$ cat src/rtl/pll_seq_pkg.sv
// rtl/pll_seq_pkg.sv - shared state encoding and constants for the PLL lock sequencer
package pll_seq_pkg;

  localparam int LOSS_CNT_W  = 8;
  localparam int SYNC_STAGES = 2;

  typedef enum logic [1:0] {
    WAIT_LOCK,
    STABILIZE,
    RUN,
    LOST
  } seq_state_e;

endpackage

$ cat src/rtl/pll_lock_sequencer_if.sv
// rtl/pll_lock_sequencer_if.sv - divisor load and reset/clock-enable output bundle
interface pll_lock_sequencer_if #(
  parameter int NUM_CH = 2,
  parameter int DIV_W  = 16
);
  import pll_seq_pkg::*;

  logic [NUM_CH*DIV_W-1:0] div_val;
  logic                    div_load;
  logic                    rst_out_n;
  logic                    locked;
  logic [NUM_CH-1:0]       ce_out;
  logic [LOSS_CNT_W-1:0]   loss_cnt;

  modport master (
    output div_val, div_load,
    input  rst_out_n, locked, ce_out, loss_cnt
  );

  modport slave (
    input  div_val, div_load,
    output rst_out_n, locked, ce_out, loss_cnt
  );

endinterface

$ cat src/rtl/pll_seq_ce_div.sv
// rtl/pll_seq_ce_div.sv - single-channel clock-enable divider with shadowed divisor
module pll_seq_ce_div #(
  parameter int DIV_W = 16
) (
  input  logic             clk_i,
  input  logic             rst_ni,
  input  logic             run_i,
  input  logic             en_i,
  input  logic             load_i,
  input  logic [DIV_W-1:0] div_i,
  output logic             ce_o
);

  logic [DIV_W-1:0] cnt_q, cnt_d;
  logic [DIV_W-1:0] div_q, div_d;
  logic [DIV_W-1:0] pend_q, pend_d;
  logic             pend_v_q, pend_v_d;
  logic             ce_q, ce_d;

  always_comb begin
    cnt_d    = cnt_q;
    div_d    = div_q;
    pend_d   = pend_q;
    pend_v_d = pend_v_q;
    ce_d     = 1'b0;
    if (en_i) begin
      if (cnt_q == div_q) begin
        cnt_d = '0;
        ce_d  = 1'b1;
        if (pend_v_q) begin
          div_d    = pend_q;
          pend_v_d = 1'b0;
        end
      end else begin
        cnt_d = cnt_q + 1'b1;
      end
    end else begin
      cnt_d = '0;
    end
    // A value left pending when RUN ends is applied as soon as we are out of RUN.
    if (!run_i && pend_v_q) begin
      div_d    = pend_q;
      pend_v_d = 1'b0;
    end
    if (load_i) begin
      if (run_i) begin
        pend_d   = div_i;
        pend_v_d = 1'b1;
      end else begin
        div_d    = div_i;
        pend_v_d = 1'b0;
      end
    end
  end

  always_ff @(posedge clk_i or negedge rst_ni) begin
    if (!rst_ni) begin
      cnt_q    <= '0;
      div_q    <= '0;
      pend_q   <= '0;
      pend_v_q <= 1'b0;
      ce_q     <= 1'b0;
    end else begin
      cnt_q    <= cnt_d;
      div_q    <= div_d;
      pend_q   <= pend_d;
      pend_v_q <= pend_v_d;
      ce_q     <= ce_d;
    end
  end

  assign ce_o = ce_q;

endmodule

$ cat src/rtl/pll_lock_sequencer.sv
// rtl/pll_lock_sequencer.sv - PLL lock qualifier, reset release and CE dividers; PLL_SEQ_LOSS_CNT_EN builds the loss counter
module pll_lock_sequencer
  import pll_seq_pkg::*;
#(
  parameter int NUM_CH        = 2,
  parameter int DIV_W         = 16,
  parameter int STABLE_CYCLES = 1024,
  parameter int LOCK_FILT     = 4
) (
  input  logic               sys_clk,
  input  logic               sys_rst_n,
  input  logic               pll_lock,
  pll_lock_sequencer_if.slave bus
);

  localparam int STAB_W = $clog2(STABLE_CYCLES);
  localparam int FILT_W = $clog2(LOCK_FILT + 1);

  seq_state_e             state_q;
  logic [SYNC_STAGES-1:0] sync_q;
  logic [STAB_W-1:0]      stab_q;
  logic [FILT_W-1:0]      filt_q;
  logic                   rst_out_q;
  logic                   locked_q;
  logic                   lock_s;
  logic                   filt_hit;
  logic                   run;
  logic                   div_en;
  logic [NUM_CH-1:0]      ce;

  assign lock_s   = sync_q[SYNC_STAGES-1];
  assign filt_hit = (filt_q == FILT_W'(LOCK_FILT));
  assign run      = (state_q == RUN);
  // Dividers stop on the same edge that leaves RUN so no strobe escapes into LOST.
  assign div_en   = run && !filt_hit;

  always_ff @(posedge sys_clk or negedge sys_rst_n) begin
    if (!sys_rst_n) begin
      sync_q <= '0;
    end else begin
      sync_q <= {sync_q[SYNC_STAGES-2:0], pll_lock};
    end
  end

  always_ff @(posedge sys_clk or negedge sys_rst_n) begin
    if (!sys_rst_n) begin
      state_q   <= WAIT_LOCK;
      stab_q    <= '0;
      filt_q    <= '0;
      rst_out_q <= 1'b0;
      locked_q  <= 1'b0;
    end else begin
      case (state_q)
        WAIT_LOCK: begin
          if (lock_s) begin
            state_q <= STABILIZE;
            stab_q  <= '0;
          end
        end
        STABILIZE: begin
          if (!lock_s) begin
            state_q <= WAIT_LOCK;
          end else if (stab_q == STAB_W'(STABLE_CYCLES - 1)) begin
            state_q   <= RUN;
            filt_q    <= '0;
            rst_out_q <= 1'b1;
            locked_q  <= 1'b1;
          end else begin
            stab_q <= stab_q + 1'b1;
          end
        end
        RUN: begin
          if (filt_hit) begin
            state_q   <= LOST;
            rst_out_q <= 1'b0;
            locked_q  <= 1'b0;
          end else if (lock_s) begin
            filt_q <= '0;
          end else begin
            filt_q <= filt_q + 1'b1;
          end
        end
        LOST: begin
          state_q <= WAIT_LOCK;
        end
        default: begin
          state_q <= WAIT_LOCK;
        end
      endcase
    end
  end

  for (genvar i = 0; i < NUM_CH; i++) begin : g_ch
    pll_seq_ce_div #(
      .DIV_W (DIV_W)
    ) u_div (
      .clk_i  (sys_clk),
      .rst_ni (sys_rst_n),
      .run_i  (run),
      .en_i   (div_en),
      .load_i (bus.div_load),
      .div_i  (bus.div_val[i*DIV_W +: DIV_W]),
      .ce_o   (ce[i])
    );
  end

`ifdef PLL_SEQ_LOSS_CNT_EN
  logic [LOSS_CNT_W-1:0] loss_cnt_q;

  always_ff @(posedge sys_clk or negedge sys_rst_n) begin
    if (!sys_rst_n) begin
      loss_cnt_q <= '0;
    end else if (run && filt_hit && (loss_cnt_q != '1)) begin
      loss_cnt_q <= loss_cnt_q + 1'b1;
    end
  end

  assign bus.loss_cnt = loss_cnt_q;
`else
  assign bus.loss_cnt = '0;
`endif

  assign bus.rst_out_n = rst_out_q;
  assign bus.locked    = locked_q;
  assign bus.ce_out    = ce;

endmodule

$ cat src/flat_wrapper.sv
// flat-port wrapper written by rule: the top's interface ports become plain ports
module pll_lock_sequencer_flat import pll_seq_pkg::*;
#(
  parameter int NUM_CH        = 2,
  parameter int DIV_W         = 16,
  parameter int STABLE_CYCLES = 1024,
  parameter int LOCK_FILT     = 4
)
  (sys_clk, sys_rst_n, pll_lock, bus_div_val, bus_div_load, bus_rst_out_n, bus_locked, bus_ce_out, bus_loss_cnt);
  pll_lock_sequencer_if #(.NUM_CH(NUM_CH), .DIV_W(DIV_W)) bus_i ();
  input  logic sys_clk;
  input  logic sys_rst_n;
  input  logic pll_lock;
  input wire logic [$bits(bus_i.div_val)-1:0] bus_div_val;
  input wire logic [$bits(bus_i.div_load)-1:0] bus_div_load;
  output wire logic [$bits(bus_i.rst_out_n)-1:0] bus_rst_out_n;
  output wire logic [$bits(bus_i.locked)-1:0] bus_locked;
  output wire logic [$bits(bus_i.ce_out)-1:0] bus_ce_out;
  output wire logic [$bits(bus_i.loss_cnt)-1:0] bus_loss_cnt;
  assign bus_i.div_val = bus_div_val;
  assign bus_i.div_load = bus_div_load;
  assign bus_rst_out_n = bus_i.rst_out_n;
  assign bus_locked = bus_i.locked;
  assign bus_ce_out = bus_i.ce_out;
  assign bus_loss_cnt = bus_i.loss_cnt;
  pll_lock_sequencer #(.NUM_CH(NUM_CH), .DIV_W(DIV_W), .STABLE_CYCLES(STABLE_CYCLES), .LOCK_FILT(LOCK_FILT)) u_core (.sys_clk(sys_clk), .sys_rst_n(sys_rst_n), .pll_lock(pll_lock), .bus(bus_i));
endmodule
$ cat config.mk
export PLATFORM = asap7
export DESIGN_NAME = pll_lock_sequencer_flat
export DESIGN_NICKNAME = d
export VERILOG_FILES = /design/src/rtl/pll_seq_pkg.sv /design/src/rtl/pll_lock_sequencer_if.sv /design/src/rtl/pll_seq_ce_div.sv /design/src/rtl/pll_lock_sequencer.sv /design/src/flat_wrapper.sv
export SDC_FILE = /design/constraint.sdc
export NUM_CORES = 1
export LEC_CHECK = 0
export BUFFER_PORTS_ARGS = -buffer_cell BUFx2_ASAP7_75t_R
export CORE_MARGIN = 1
export CORE_UTILIZATION = 35
export CORNER = TC
export CTS_BUF_LIST = BUFx4_ASAP7_75t_R BUFx8_ASAP7_75t_R
export CTS_CLUSTER_SIZE = 20
export DETAILED_ROUTE_END_ITERATION = 7
export HOLD_SLACK_MARGIN = 5.0
export MAX_ROUTING_LAYER = M5
export PLACE_DENSITY = 0.67
export SLEW_MARGIN = 10
export SYNTH_ARGS = -nofsm -noshare
export SYNTH_HDL_FRONTEND = slang
export SYNTH_SLANG_ARGS = --single-unit
$ cat constraint.sdc
# times in ps, capacitances in fF
create_clock -name sys_clk -period 330 [get_ports sys_clk]
set_input_delay 82.5 -clock sys_clk [delete_from_list [all_inputs] [get_ports sys_clk]]
set_output_delay 82.5 -clock sys_clk [all_outputs]
set_load 2 [all_outputs]
# [Word level (Yosys, flattened, before mapping)]
# Cells that the tools add are included.
[word_totals] inputBits=36 mem_bits_ro=0 latchBits=0 word_cells=99 memories=0 regBits=118 ram_bits=0
[op_classes] magnitude_cmp=0 n_div=0 eq_ne=14 mul=0 bitwise_logic=0 shifts=0 n_reduce_logical=19 n_addsub=4 n_mux=47
[ops] cell="$mux 16" count=16
[ops] cell="$add 16x1->16 const B" count=2
[ops] cell="$eq 16x16->1" count=2
[ops] cell="$mux 10" count=3
[ops] cell="$pmux 10 s2" count=1
[ops] cell="$mux 1" count=16
[ops] cell="$mux 3" count=4
[ops] cell="$reduce_and 4->1" count=3
[ops] cell="$reduce_bool 3->1" count=4
[ops] cell="$add 10x1->10 const B" count=1
[ops] cell="$eq 10x10->1 const B" count=1
[ops] cell="$mux 2" count=4
[ops] cell="$ne 2x1->1 const B" count=4
[ops] cell="$pmux 2 s4" count=1
[ops] cell="$pmux 3 s2" count=1
[ops] cell="$reduce_and 2->1" count=3
[ops] cell="$eq 2x2->1 const B" count=2
[ops] cell="$ne 2x2->1 const B" count=2
[ops] cell="$reduce_bool 2->1" count=2
[ops] cell="$add 3x1->3 const B" count=1
[ops] cell="$eq 3x3->1 const B" count=1
[ops] cell="$logic_and 1x1->1" count=3
[ops] cell="$ne 3x3->1 const B" count=1
[ops] cell="$reduce_and 3->1" count=1
[ops] cell="4 further kinds" count=5

# [Depth between registers and ports, before layout]
[logic_depth] ltp_word=7 mapped_depth=8 depth_no_buf=5

# [Modules after synthesis]
# Synthesis repeated with hierarchy kept, for this count alone.
[hier_totals] hier_cells=632 hier_area_um2=97.438
[modules_own_cells] module="pll_seq_ce_div at u_core.g_ch[0].u_div" area_per_inst_um2=41.130 cells_each=260 instances=1
[modules_own_cells] module="pll_seq_ce_div at u_core.g_ch[1].u_div" area_per_inst_um2=41.072 cells_each=260 instances=1
[modules_own_cells] module="pll_lock_sequencer" area_per_inst_um2=15.236 cells_each=112 instances=1

# [Worst setup path after synthesis]
# Ideal clock, no wire load.
[synth_timing] path_kind="flip-flop to flip-flop" from="reg u_core.g_ch[1].u_div.cnt_q[0]" to="reg u_core.g_ch[1].u_div.cnt_q[13]" setup_slack_ps=3.4 setup_ps=18.5 path_stages_with_launch=7 t_required_ps=311.5 period_less_slack_ps=326.6 arrival_ps=308.1 path_cell_list="DFFASRHQNx1 > OR4x2 > OR5x1 > BUFx6f > OR4x1 > XOR2x2 > AND2x4"
[synth_between] elab_chain_cells=3 word_cells_on_any_way=4
[synth_rtl] element="from (decl)" line_no="pll_seq_ce_div.sv:14" text="logic [DIV_W-1:0] cnt_q, cnt_d;"
[synth_rtl] element="from (signal assigned)" line_no="pll_seq_ce_div.sv:64" text="cnt_q <= cnt_d;"
[synth_rtl] element="$add 16x1->16 / $eq 16x16->1 (equally long branches)" line_no="pll_seq_ce_div.sv:35, pll_seq_ce_div.sv:27"
[synth_rtl] element="$mux 16 *" line_no="pll_seq_ce_div.sv:27" text="if (cnt_q == div_q) begin"
[synth_rtl] element="$mux 16 *" line_no="pll_seq_ce_div.sv:26" text="if (en_i) begin"
[synth_rtl] element="net u_core.g_ch[1].u_div.cnt_d[13]" line_no="pll_seq_ce_div.sv:14"
# The timed path passes the listed nets; every way through them passes the cells marked *.
# A chain may end at the register's enable or synchronous reset.

# [Final worst setup path]
[layout_timing] from="reg u_core.g_ch[0].u_div.cnt_q[8]" to="reg u_core.g_ch[0].u_div.cnt_q[15]"
[layout_between] elab_chain_cells=3 word_cells_on_any_way=4
[layout_rtl] element="from (decl)" line_no="pll_seq_ce_div.sv:14"
[layout_rtl] element="from (signal assigned)" line_no="pll_seq_ce_div.sv:64"
[layout_rtl] element="$add 16x1->16 / $eq 16x16->1 (equally long branches)" line_no="pll_seq_ce_div.sv:35, pll_seq_ce_div.sv:27"
[layout_rtl] element="$mux 16 *" line_no="pll_seq_ce_div.sv:27"
[layout_rtl] element="$mux 16 *" line_no="pll_seq_ce_div.sv:26"
[layout_rtl] element="net u_core.g_ch[0].u_div.cnt_d[15]" line_no="pll_seq_ce_div.sv:14"
# Marks and branches as above.

==> flow_metrics.py <==
metrics = {
    "timing": {
        "maxSlewHeadroom_pct": 59.46,
        "hold_violations": 0,
        "finalClockSkew_ps": 5.106,
        "fin_crit_ps": 317.0,
        "holdWs_ps": 18.65,
        "rsz0062_at_grt": "false",
        "slew_violations": 0,
        "tightest_slew_ps": 129.7,
        "tns_ps": 0,
        "setup_viol": 0,
        "fin_ws_ps": 13.01,
        "fin_crit_sh_pct": 96.06,
        "fmax_mhz": 3155,
    },
    "clock_network": {
        "numCtsBuffers": 17,
        "root_buffer": "BUFx4",
        "cts_max_level": 4,
        "cts_hold_buf": 2,
        "tritoncts": "built",
        "clk_pin_slew_ps": 16,
        "clock_latency_ps": 79,
        "cts_resized": 0,
        "postCtsSetupBuffers": 0,
        "cts_buffer_depth": 2,
        "cts_sinks": 118,
    },
    "yosys": {
        "synth_top_area_share_pct": 44.44,
        "synthTopCellsByArea": "DFFASRHQNx1 44%, XNOR2x2 5.7%, AOI211x1 5.6%, AND3x1 5.4%, OAI22x1 4.6%",
        "yosys_warnings": 1,
        "synthesis.area_um2": 100.7,
        "synth_cells": 628,
        "synth_top_cell_by_area": "DFFASRHQNx1",
        "synth_area_per_cell_um2": 0.1603,
        "ys_seq_elements": 118,
        "ys_seq_area_share_pct": 44.44,
        "ys_types": 34,
    },
    "floorplanning": {
        "io_pins": 48,
        "core_area_um2": 282.9,
        "die_w_um": 18.96,
        "start_util_pct": 35.58,
        "row_count": 62,
        "die_height_um": 18.96,
        "die_area_um2": 359.4,
    },
    "route": {
        "drc": 0,
        "totalWireLength_mm": 2.072,
        "via_per_inst": 7.403,
        "dr.pass1.iters": 4,
        "vias": 6929,
        "wl_per_cell_um": 2.214,
        "antenna_left": 0,
        "drt-initial-drc-count": 158,
    },
    "final_layout": {
        "ff_latch_area_um2": 44.73,
        "area.growth.synth_to_final_pct": 16.25,
        "multi_input_area_um2": 50.87,
        "drive_above_1_share_pct": 25.25,
        "fillers": 1373,
        "final_util_pct": 41.36,
        "layout.nets": 835,
        "num_antenna_cells": 0,
        "layout_common_cells": "118 x DFFASRHQNx1, 118 x TIEHIx1, 62 x AND3x1",
    },
    "critical_path": {
        "crit_slowest_cell": "DFFASRHQNx1",
        "start_kind": "flip-flop",
        "crit_family": "simple AND/OR/NAND/NOR gates",
        "arrival_ps": 380,
        "r2r-end": "u_core.g_ch[0].u_div.cnt_q[15]",
        "reg2reg_depth": 5,
        "required_ps": 393,
        "crit_top_cell": "OR4x1",
        "r2r_setup_slack_ps": 13,
        "crit_chain": "OR4x1 -> OR5x1 -> OR4x1 -> XOR2x2 -> AND2x4",
        "slowest_delay_ps": 78,
        "worstPathMaxFanout": 5,
        "endpoint_kind": "flip-flop",
        "timing.rr.start": "u_core.g_ch[0].u_div.cnt_q[8]",
        "critPathBufInv": 0,
        "setup.worst_path.class": "flip-flop to flip-flop",
    },
    "grt": {
        "overflow": 0,
        "grt_max_degree": 60,
        "grt_pass1_wl_mm": 3.311,
        "grt_pass1_vias": 6376,
        "grt_usage_pct": 9.332,
    },
    "power": {
        "p_seq_share_pct": 39.8,
        "power.share.clock_pct": 22.8,
        "internal-power_mw": 1.066,
        "pwr-share-comb_pct": 37.5,
        "p_switching_mw": 0.6753,
        "ir_drop_v": 0.004102,
        "swShare_pct": 38.78,
        "leakage_nw": 76.87,
        "p_per_area_nw_per_um2": 14880,
    },
    "hold_path": {
        "hold_class": "input port to asynchronous set/reset pin",
    },
    "outcome": {
        "status": "completed",
    },
    "flow_run": {
        "maxCapViolCount": 0,
    },
    "placement": {
        "port_buffers": 39,
        "dp_slack_ps": 16.81,
        "dpl.hpwl_mm": 1.446,
        "place_congestion": 0.6555,
    },
}
## sequential cells by signal, indices dropped and copies added (netlist names)
name	count
u_core.g_ch.u_div.pend_q	32
u_core.filt_q	3
u_core.g_ch.u_div.cnt_q	32
u_core.g_ch.u_div.div_q	32
u_core.g_ch.u_div.ce_o	2
u_core.g_ch.u_div.pend_v_q	2
u_core.state_q	2
u_core.sync_q	2
u_core.stab_q	10
u_core.bus.rst_out_n	1
## Yosys cell counts
library cell  number
OAI21x1           13
NOR2x1            32
BUFx2             50
BUFx3              4
AO21x1            45
TIELOx1            1
AND4x1            22
BUFx6f             1
AOI211x1          32
OA21x2             7
AND3x1            62
AND2x4             2
AND5x2             4
AOI21x1            6
OR4x1              6
OR2x2              9
INVx1             19
OR5x1              5
AND5x1            19
NAND3x1            3
AND3x2             1
AO211x2            1
OR3x1             15
NAND2x1           21
DFFASRHQNx1      118
AND2x2            16
AOI22x1           30
TIEHIx1            1
OA211x2            5
OR4x2              1
AO32x1             1
OAI22x1           32
XOR2x2             8
XNOR2x2           36
## metrics by stage
step	total power, mW	area, um^2	cells
final	1.741	117.0	936
after global routing	1.802	117.0	936
after CTS	1.745	117.0	936
after detailed placement	1.348	112.4	902
after global placement	1.341	112.4	902
after floorplan	1.243	106.1	752
## power groups by stage
stage | registers (mW) | clock network [mW] | logic [mW]
after floorplan | 0.675 | 0 | 0.568
after global placement | 0.699 | 0 | 0.642
after detailed placement | 0.700 | 0 | 0.648
after CTS | 0.692 | 0.402 | 0.651
after global routing | 0.704 | 0.415 | 0.684
final | 0.693 | 0.396 | 0.652
## final cells by class
cell class / instances / area share [%]
repair buffers: 83 / 6.005
tie cells: 126 / 4.710
clock inverters: 11 / 0.7725
multi-input cells: 434 / 43.47
flip-flops and latches: 118 / 38.23
well taps: 124 / 3.090
clock buffers: 21 / 3.015
inverters: 19 / 0.7102
## routing by layer
metal  share of wire, %  GRT usage (%)  wire, um
M5                  2.0          1.788        41
M2                   42          17.89       869
M7                    0              -         0
M6                    0              -         0
M3                   47          13.45       976
M4                  8.9          2.035       184
## logic make-up after synthesis
logic type | synth area share [%]
AO/OA/AOI/OAI | 22.29
flip-flops | 44.44
buffers and inverters | 4.939
AND/OR/NAND/NOR | 21.23
other | 0.08691
XOR/XNOR | 7.010
## worst max-delay path by stage
stage,end,from,cells after the start,slack [ps]
finish,u_core.g_ch[0].u_div.cnt_q[15],u_core.g_ch[0].u_div.cnt_q[8],5,13
global placement,u_core.g_ch[0].u_div.cnt_q[15],u_core.g_ch[0].u_div.cnt_q[8],5,22
global route,u_core.g_ch[0].u_div.cnt_q[15],u_core.g_ch[0].u_div.cnt_q[8],5,7
detailed placement,u_core.g_ch[0].u_div.cnt_q[15],u_core.g_ch[0].u_div.cnt_q[8],5,17
CTS,u_core.g_ch[0].u_div.cnt_q[15],u_core.g_ch[0].u_div.cnt_q[8],5,14
floorplan,u_core.g_ch[1].u_div.cnt_q[13],u_core.g_ch[1].u_div.cnt_q[0],6,3
Note: power is estimated with default switching activity, not from simulation.
